<file path="src/rtl/snake_ctrl.sv">
// Snake game sequencer: divides clk into movement ticks, latches the player's
// direction, steps the snake, then acts on the collision checker's results.
module snake_ctrl #(
  parameter int unsigned TICK_DIV = 2500000,
  parameter int unsigned LEN_INIT = 2,
  parameter int unsigned LEN_MAX  = 23
) (
  input  logic       clk,
  input  logic       reset,
  input  logic       start,
  input  logic       btn_up,
  input  logic       btn_down,
  input  logic       btn_left,
  input  logic       btn_right,
  input  logic       lose,
  input  logic       win,
  input  logic [5:0] points,
  input  logic       apple_ack,
  output logic       game_rst,
  output logic       move_en,
  output logic [1:0] dir,
  output logic       grow,
  output logic       apple_req,
  output logic [5:0] length,
  output logic [2:0] state,
  output logic       game_over,
  output logic       game_won
);

  localparam int unsigned CW = $clog2(TICK_DIV);
  localparam logic [CW-1:0] TICK_LAST = CW'(TICK_DIV - 1);
  localparam logic [5:0] LEN_RST = 6'(LEN_INIT);
  localparam logic [5:0] LEN_SAT = 6'(LEN_MAX);
  localparam logic [5:0] PTS_RST = 6'd2;

  localparam logic [1:0] D_RIGHT = 2'b00;
  localparam logic [1:0] D_LEFT  = 2'b01;
  localparam logic [1:0] D_UP    = 2'b10;
  localparam logic [1:0] D_DOWN  = 2'b11;

  typedef enum logic [2:0] {
    IDLE    = 3'd0,
    RUN     = 3'd1,
    MOVE    = 3'd2,
    CHECK   = 3'd3,
    RESPAWN = 3'd4,
    OVER    = 3'd5,
    WON     = 3'd6
  } state_t;

  state_t        st;
  logic [CW-1:0] tick_cnt;
  logic          chk_second;
  logic [1:0]    pend;
  logic [1:0]    pend_nxt;
  logic [5:0]    points_prev;

  assign state = st;

  // Reverse presses are skipped so a lower-priority button can still win.
  always_comb begin
    pend_nxt = pend;
    if (btn_up && dir != D_DOWN)
      pend_nxt = D_UP;
    else if (btn_down && dir != D_UP)
      pend_nxt = D_DOWN;
    else if (btn_left && dir != D_RIGHT)
      pend_nxt = D_LEFT;
    else if (btn_right && dir != D_LEFT)
      pend_nxt = D_RIGHT;
  end

  always_ff @(posedge clk) begin
    if (reset) begin
      st          <= IDLE;
      tick_cnt    <= '0;
      chk_second  <= 1'b0;
      pend        <= D_RIGHT;
      dir         <= D_RIGHT;
      points_prev <= PTS_RST;
      length      <= LEN_RST;
      game_rst    <= 1'b0;
      move_en     <= 1'b0;
      grow        <= 1'b0;
      apple_req   <= 1'b0;
      game_over   <= 1'b0;
      game_won    <= 1'b0;
    end else begin
      game_rst <= 1'b0;
      move_en  <= 1'b0;
      grow     <= 1'b0;
      if (st inside {RUN, MOVE, CHECK, RESPAWN})
        pend <= pend_nxt;

      case (st)
        IDLE: begin
          if (start) begin
            game_rst    <= 1'b1;
            length      <= LEN_RST;
            dir         <= D_RIGHT;
            pend        <= D_RIGHT;
            points_prev <= PTS_RST;
            tick_cnt    <= '0;
            st          <= RUN;
          end
        end
        RUN: begin
          if (tick_cnt == TICK_LAST) begin
            tick_cnt <= '0;
            st       <= MOVE;
          end else begin
            tick_cnt <= tick_cnt + 1'b1;
          end
        end
        MOVE: begin
          move_en    <= 1'b1;
          dir        <= pend;
          chk_second <= 1'b0;
          st         <= CHECK;
        end
        CHECK: begin
          if (!chk_second) begin
            chk_second <= 1'b1;
          end else begin
            chk_second <= 1'b0;
            if (lose) begin
              game_over <= 1'b1;
              st        <= OVER;
            end else if (win) begin
              game_won <= 1'b1;
              st       <= WON;
            end else if (points != points_prev) begin
              grow        <= 1'b1;
              apple_req   <= 1'b1;
              length      <= (length >= LEN_SAT) ? LEN_SAT : length + 6'd1;
              points_prev <= points;
              st          <= RESPAWN;
            end else begin
              st <= RUN;
            end
          end
        end
        RESPAWN: begin
          if (apple_ack) begin
            apple_req <= 1'b0;
            st        <= RUN;
          end
        end
        OVER: begin
          if (start) begin
            game_over <= 1'b0;
            st        <= IDLE;
          end
        end
        WON: begin
          if (start) begin
            game_won <= 1'b0;
            st       <= IDLE;
          end
        end
        default: st <= IDLE;
      endcase
    end
  end

endmodule

</file>
<file path="config.mk">
export PLATFORM = asap7
export DESIGN_NAME = snake_ctrl
export DESIGN_NICKNAME = d
export VERILOG_FILES = /design/src/rtl/snake_ctrl.sv
export SDC_FILE = /design/constraint.sdc
export NUM_CORES = 1
export LEC_CHECK = 0
export BUFFER_PORTS_ARGS = -buffer_cell BUFx2_ASAP7_75t_R
export CORE_MARGIN = 2
export CORE_UTILIZATION = 60
export CORNER = WC
export CTS_BUF_LIST = BUFx4_ASAP7_75t_R
export CTS_CLUSTER_SIZE = 20
export DETAILED_ROUTE_END_ITERATION = 6
export GPL_TIMING_DRIVEN = 0
export PLACE_DENSITY = 0.85
export SYNTH_ARGS = -nofsm -noshare
export SYNTH_HDL_FRONTEND = slang
export SYNTH_SLANG_ARGS = --single-unit
</file>
<file path="constraint.sdc">
# times in ps, capacitances in fF
create_clock -name clk -period 600 [get_ports clk]
set_input_delay 180 -clock clk [delete_from_list [all_inputs] [get_ports clk]]
set_output_delay 180 -clock clk [all_outputs]
set_load 2 [all_outputs]
</file>
### Yosys cells after proc, flatten, opt, wreduce, memory -nomap -nowiden

Cells that the tools add are included.

* flip-flop bits (word level): 48
* input bits: 16
* output and inout port bits: 17
* word-level logic and storage cells: 118

* $add $sub $neg: 2
* $lt $le $gt $ge: 1
* equal/unequal tests: 23
* mux-type cells: 52
* bitwise operators: 3
* reduce and logical (&&, ||, !) cells: 24

Operator list (number)
* $mux 6: 10
* $mux 22: 2
* $pmux 22 s2: 1
* $mux 3: 8
* $pmux 6 s2: 2
* $add 22x1->22 const B: 1
* $eq 22x22->1 const B: 1
* $ne 2x2->1 const B: 11
* $pmux 3 s6: 1
* $mux 2: 8
* $reduce_bool 2->1: 8
* $mux 1: 15
* $reduce_and 6->1: 2
* $reduce_and 5->1: 2
* $eq 3x3->1 const B: 3
* $ne 2x1->1 const B: 4
* $pmux 1 s2: 4
* $add 6x1->6 const B: 1
* $eq 3x2->1 const B: 2
* $ge 6x5->1 const B: 1
* $ne 6x6->1: 1
* $reduce_or 5->1: 1
* $logic_and 1x1->1: 4
* $pmux 2 s2: 1
* other kinds (7): 11

### Depth between registers and ports, before layout

Gate-level depths: netlist of the first run.

* depth in word-level cells: 9
* mapped depth: 8
* mapped depth without buffers: 6

### Worst setup path after synthesis of the first run

OpenSTA, ideal clock, no wires.

* path type: input to register
* start: input start
* end: register points_prev[0]
* setup time: 29.1 ps
* arrival time: 516.6 ps
* data required time: 570.9 ps
* setup slack: 54.3 ps
* stages: 8
* buffers on the path: 2
* cells stage by stage: BUFx2 -> AND4x1 -> INVx1 -> AOI21x1 -> OA21x2 -> BUFx2 -> AND4x1 -> AO21x1

* word-level cells in the longest chain between the ends: 2

RTL lines
* start: declaration: RTL line 10 `input logic start,`
* $ne 2x2->1 (no source line)
* $reduce_and 6->1 (no source line)
* end signal: assignment: RTL line 136 `points_prev <= points;`
* end: declaration: RTL line 56 `logic [5:0] points_prev;`

No other way between the ends.
A chain may end at the register's enable or synchronous reset.

### Worst setup path after layout of the first run

* start: register st[0], in the netlist state[0]
* end: output state[0]

RTL lines
* start: declaration: RTL line 51 `state_t st;`
* start signal: assignment: RTL line 75 `st <= IDLE;`
* start signal: assignment: RTL line 104 `st <= RUN;`
* start signal: assignment: RTL line 110 `st <= MOVE;`
* end: declaration: RTL line 25 `output logic [2:0] state,`

No word-level cell between the ends.

==> results of run 1 <==
## per-layer routing
| layer | share of wire | global-route usage |
|---|---|---|
| M4 | 0.091 | 0.0190 |
| M5 | 0.036 | 0.0160 |
| M2 | 0.38 | 0.145 |
| M3 | 0.49 | 0.138 |
| M6 | 0 | 0 |
| M7 | 0 | 0 |
## stage by stage
| step | setup WS [ps] | total power, mW | hold slack, ps |
|---|---|---|---|
| floorplan | 54.3 | 0.158 | 82.6 |
| global placement | 10.9 | 0.172 | 85.8 |
| detailed placement | 8.25 | 0.173 | 85.6 |
| CTS | 91.2 | 0.209 | 86.8 |
| global route | 75.6 | 0.216 | 93.2 |
| finish | 86.3 | 0.209 | 85.9 |
## cell type report
| cell class | count | area (um^2) | share of cell area |
|---|---|---|---|
| tap | 60 | 1.75 | 0.0379 |
| sequential | 47 | 13.7 | 0.297 |
| tie | 1 | 0.0437 | 0.000948 |
| buffer | 17 | 1.31 | 0.0284 |
| inverter | 38 | 1.68 | 0.0363 |
| clock buffer | 6 | 0.612 | 0.0133 |
| timing repair buffer | 30 | 2.19 | 0.0474 |
| clock inverter | 2 | 0.146 | 0.00316 |
| multi-input combinational | 241 | 24.7 | 0.535 |
## cell usage in the layout (no fill, tap or decap), types with 4 or more instances in the layout
cell      netlist  final
OR3x1          30     30
OA211x2         5      5
INVx1          37     37
BUFx2          16     46
OAI21x1         5      5
OA21x2         23     23
AND3x1         11     11
NOR2x1         33     33
OR4x1          14     14
OR5x1           8      8
NAND2x1        20     20
AND4x1         10     10
BUFx4           0      6
OR2x2           9      9
AO21x1         19     19
XNOR2x2         9      9
AND5x1          4      4
AOI21x1        11     11
DFFHQNx1       47     47
AND2x2         12     12
## path summary, 6_finish.rpt
kind | start | to | cells after the start
hold / removal | game_won$_SDFFE_PP0P_ | game_won$_SDFFE_PP0P_ | 1
setup reg to reg | tick_cnt[0]$_SDFFE_PP0P_ | tick_cnt[15]$_SDFFE_PP0P_ | 7
setup / recovery | state[0]$_SDFFE_PP0P_ | state[0] | 2
hold reg to reg | game_won$_SDFFE_PP0P_ | game_won$_SDFFE_PP0P_ | 1
## worst reg2reg max path, stage delays in order (launching register included)
cell and delay [ps]:
DFFHQNx1 115, OR5x1 89, OR3x1 57, BUFx6f 37, OR2x2 46, OR5x1 83
XNOR2x1 43, NOR2x2 16
## power by group through the flow
stage	Sequential (mW)	Combinational, mW	Clock, mW
final	0.0858	0.0845	0.0387
after global routing	0.0862	0.0886	0.0415
after CTS	0.0858	0.0839	0.0389
after detailed placement	0.0890	0.0836	0
after global placement	0.0889	0.0827	0
after floorplan	0.0884	0.0697	0
## flip-flops by register name (all words and copies together), names as in the netlist
register	count
tick_cnt	22
points_prev	6
length	5
state	3
dir	2
pend	2
apple_req	1
chk_second	1
game_over	1
game_rst	1
game_won	1
grow	1
move_en	1
## cell families after synthesis
family,after synthesis
flip-flops,47
AO/OA/AOI/OAI,76
AND/OR/NAND/NOR,153
other,1
buffers and inverters,55
XOR/XNOR,12
==> flow_metrics.tcl, run 1 <==
set metrics [dict create \
    slowest_stage "DFFHQNx1" \
    track_usage 0.0661 \
    synth_comb_area_leader "simple AND/OR/NAND/NOR gates" \
    synthTopCellsByArea "DFFHQNx1, NOR2x1, OR3x1" \
    initial_core_util 0.623 \
    internal_power_mw 0.131 \
    fillers 355 \
    startpoint_type "register" \
    worstPathMaxFanout 10 \
    cts_root_buffer "BUFx4" \
    power_leakage_nw 557 \
    drt_iter0_markers 68 \
    wl_m2_um 307 \
    final_core_util 0.694 \
    min_path_type "register to register" \
    stdcell_area_um2 46.1 \
    cts_tree "done" \
    yosysWarnings 1 \
    ys_seq_elements 47 \
    cts_buffers 5 \
    status "finished clean" \
    synth_top_area_frac 0.331 \
    crit_family "buffers and inverters" \
    grt-ovfl-total 0 \
    wl_per_cell_um 1.84 \
    max_freq_mhz 1950 \
    cts_hold_buffers 0 \
    synthTopCellsByCount "DFFHQNx1, INVx1, NOR2x1" \
    peakVddDrop_v 0.00132 \
    htree_levels 2 \
    port_buffers 30 \
    drive_gt1_frac 0.309 \
    cp.required_ps 420 \
    die_h_um 12.3 \
    area_growth_pct 11.3 \
    synth_compound_area_frac 0.206 \
    cts_resized 0 \
    power_frac_clock 0.185 \
    n_antenna_cell 0 \
    drv_cap 0 \
    final_cells 442 \
    drcViolationCount 0 \
    setup_tns_ps 0 \
    endpoint_kind "primary output" \
    clk_path_buf_depth 2 \
    synth_fa_ha_area_frac 0 \
    skew_ps 6.54 \
    grt_max_degree 15 \
    path_cells "INVx1, BUFx2" \
    setup_violations 0 \
    cpPeakStageDelay_ps 114 \
    yosys.area.top_type "DFFHQNx1" \
    dp_cells 434 \
    critPathKind "register to primary output" \
    postCtsSetupBuffers 0 \
    worstPathArrival_ps 334 \
    power_frac_seq 0.411 \
    power_density_nw_per_um2 4530 \
    nets 397 \
    avgSynthCellArea_um2 0.120 \
    syn_nets 360 \
    numClockSinks 47 \
    post-route-min-period_ps 514 \
    row_count 30 \
    swShare 0.371 \
    synthSimpleGateAreaFrac 0.343 \
    path_clk_slew_ps 42 \
    vias 3135 \
    synth-seq-area-share 0.331 \
    core_area_um2 66.5 \
    dp_hpwl_um 620 \
    netSwitchingPower_mw 0.0774 \
    first_pass_iters 2 \
    crit_buf_inv 2 \
    synthCells 344 \
    grt_pass1_vias 2978 \
    rsz0062_at_grt "no" \
    gp_congestion 0.574 \
    hold_violations 0 \
    fp.dieW_um 12.3 \
    insertion_delay_ps 84 \
    ys_types 31 \
    dr_wl_m4_um 74 \
    post-route-period-util 0.856 \
    synthFlopType "DFFHQNx1" \
    grt_pass1_wl_um 1350 \
    synth_xor_xnor_area_share 0.0475 \
    wl_um 812 \
    p_comb_frac 0.404 \
    post_dp_cell_area_um2 45.4 \
    vias_per_cell 7.09 \
    die_area_um2 152 \
    final_antenna_net_count 0 \
    slew_headroom 0.633 \
    tightest_slew_ps 117 \
    io_pins 33 \
    synth_area_um2 41.4 \
    yosys.cell_count.top_type "DFFHQNx1" \
    r2r_setup_slack_ps 96 \
    route.m3.wl_um 400 \
    synthArstFlopShare 0 \
    slew_violations 0 \
]
Power figures use the tool's default switching activity.
==> inputs of run 2 (changes only) <==
CORE_UTILIZATION = 61   (was 60)
GPL_ROUTABILITY_DRIVEN = 0   (was unset)
PLACE_DENSITY = 0.86   (was 0.85)
==> flow_metrics.tcl, run 2 (synthesis results as in run 1) <==
set metrics [dict create \
    status "finished clean" \
    initial_core_util 0.649 \
    n_antenna_cell 0 \
    r2r_setup_slack_ps 88 \
    htree_levels 2 \
    vias_per_cell 7.24 \
    path_clk_slew_ps 39 \
    slew_violations 0 \
    largest_reg_flops 22 \
    post-route-period-util 0.864 \
    skew_ps 6.98 \
    cts_hold_buffers 0 \
    most-common-layout-cells "DFFHQNx1, BUFx2, INVx1" \
    dp_cells 432 \
    hold_depth 1 \
    worstPathMaxFanout 10 \
    max_freq_mhz 1930 \
    postCtsSetupBuffers 0 \
    drt_iter0_markers 87 \
    power_density_nw_per_um2 4510 \
    grt-ovfl-total 0 \
    core_area_um2 63.8 \
    final_core_util 0.721 \
    r2r-end "points_prev[3]$_SDFFE_PP0P_" \
    vias 3186 \
    startpoint_type "input port" \
    port_buffers 30 \
    area_growth_pct 11.0 \
    track_usage 0.0664 \
    p_comb_frac 0.407 \
    post-route-min-period_ps 518 \
    cts_resized 0 \
    grt_max_degree 15 \
    die_h_um 12.2 \
    setup_violations 0 \
    final_cells 440 \
    post_dp_cell_area_um2 45.3 \
    clk_path_buf_depth 2 \
    fp.dieW_um 12.2 \
    final_common_cell "DFFHQNx1" \
    drive_gt1_frac 0.309 \
    dp_hpwl_um 615 \
    drv_cap 0 \
    peakVddDrop_v 0.00169 \
    tightest_slew_ps 113 \
    grt_pass1_vias 2943 \
    top_regs "tick_cnt x22, points_prev x6, length x5" \
    hp-start "game_over$_SDFFE_PP0P_" \
    cts_buffers 5 \
    timing.rr.start "state[2]$_SDFFE_PP0P_" \
    numClockSinks 47 \
    grt_pass1_wl_um 1340 \
    power_frac_clock 0.180 \
    swShare 0.376 \
    rr_worst_depth 8 \
    worstPathArrival_ps 580 \
    power_leakage_nw 556 \
    wl_per_cell_um 1.87 \
    row_count 29 \
    wl_um 822 \
    regMostFlops "tick_cnt" \
    endpoint_kind "register" \
    slew_headroom 0.646 \
    power.total_mw 0.208 \
    cp.required_ps 662 \
    cts_root_buffer "BUFx4" \
    internal_power_mw 0.129 \
    nets 397 \
    stdcell_area_um2 46.0 \
    die_area_um2 150 \
    insertion_delay_ps 85 \
    hold_violations 0 \
    first_pass_iters 3 \
    setup_tns_ps 0 \
    power_frac_seq 0.414 \
    drcViolationCount 0 \
    min_to "game_over$_SDFFE_PP0P_" \
    crit_start "start" \
    rsz0062_at_grt "no" \
    cts_tree "done" \
    io_pins 33 \
    critPathKind "input port to register" \
    final_antenna_net_count 0 \
    netSwitchingPower_mw 0.0780 \
    min_path_type "register to register" \
]
## run 2: worst max path at each step
stage	end
6_report	points_prev[2]$_SDFFE_PP0P_
5_1_grt	points_prev[5]$_SDFFE_PP0P_
4_1_cts	points_prev[2]$_SDFFE_PP0P_
3_5_place_dp	points_prev[2]$_SDFFE_PP0P_
3_3_place_gp	points_prev[0]$_SDFFE_PP0P_
2_1_floorplan	points_prev[0]$_SDFFE_PP0P_
## run 2: layout make-up
| class | instances | area [um^2] |
|---|---|---|
| Clock buffer | 5 | 0.510 |
| Clock inverter | 3 | 0.190 |
| Multi-Input combinational cell | 241 | 24.7 |
| Inverter | 38 | 1.68 |
| Buffer | 17 | 1.31 |
| Tap cell | 58 | 1.69 |
| Sequential cell | 47 | 13.7 |
| Fill cell | 368 | 17.8 |
| Tie cell | 1 | 0.0437 |
| Timing Repair Buffer | 30 | 2.19 |
## run 2: routing by layer
| metal | GRT usage | wire (um) | share of wire | vias up |
|---|---|---|---|---|
| M3 | 0.130 | 390 | 0.47 | 178 |
| M6 | 0 | 0 | 0 | 0 |
| M7 | 0 | 0 | 0 | - |
| M2 | 0.155 | 328 | 0.40 | 1714 |
| M5 | 0.0150 | 26 | 0.032 | 0 |
| M4 | 0.0204 | 77 | 0.094 | 23 |
| M1 | - | - | - | 1271 |
## run 2: power by group through the flow
stage / sequential, mW / clock (mW) / combinational, mW
after floorplan: 0.0884 / 0 / 0.0697
after CTS: 0.0859 / 0.0372 / 0.0841
final: 0.0858 / 0.0373 / 0.0844
after detailed placement: 0.0891 / 0 / 0.0839
after global routing: 0.0862 / 0.0396 / 0.0886
after global placement: 0.0890 / 0 / 0.0831
## run 2: per-stage QoR
step	hold WS, ps	setup WS [ps]
finish	86.8	81.7
detailed placement	87.9	-5.23
global route	92.6	67.7
CTS	88.2	87.5
global placement	85.2	3.43
floorplan	82.6	54.3
## run 2: critical path, cell delays in order
cell and delay [ps]:
BUFx2 44, AND4x1 91, INVx1 55, AOI21x1 34, OA21x2 43, BUFx2 51, AND4x1 52, AO21x1 26
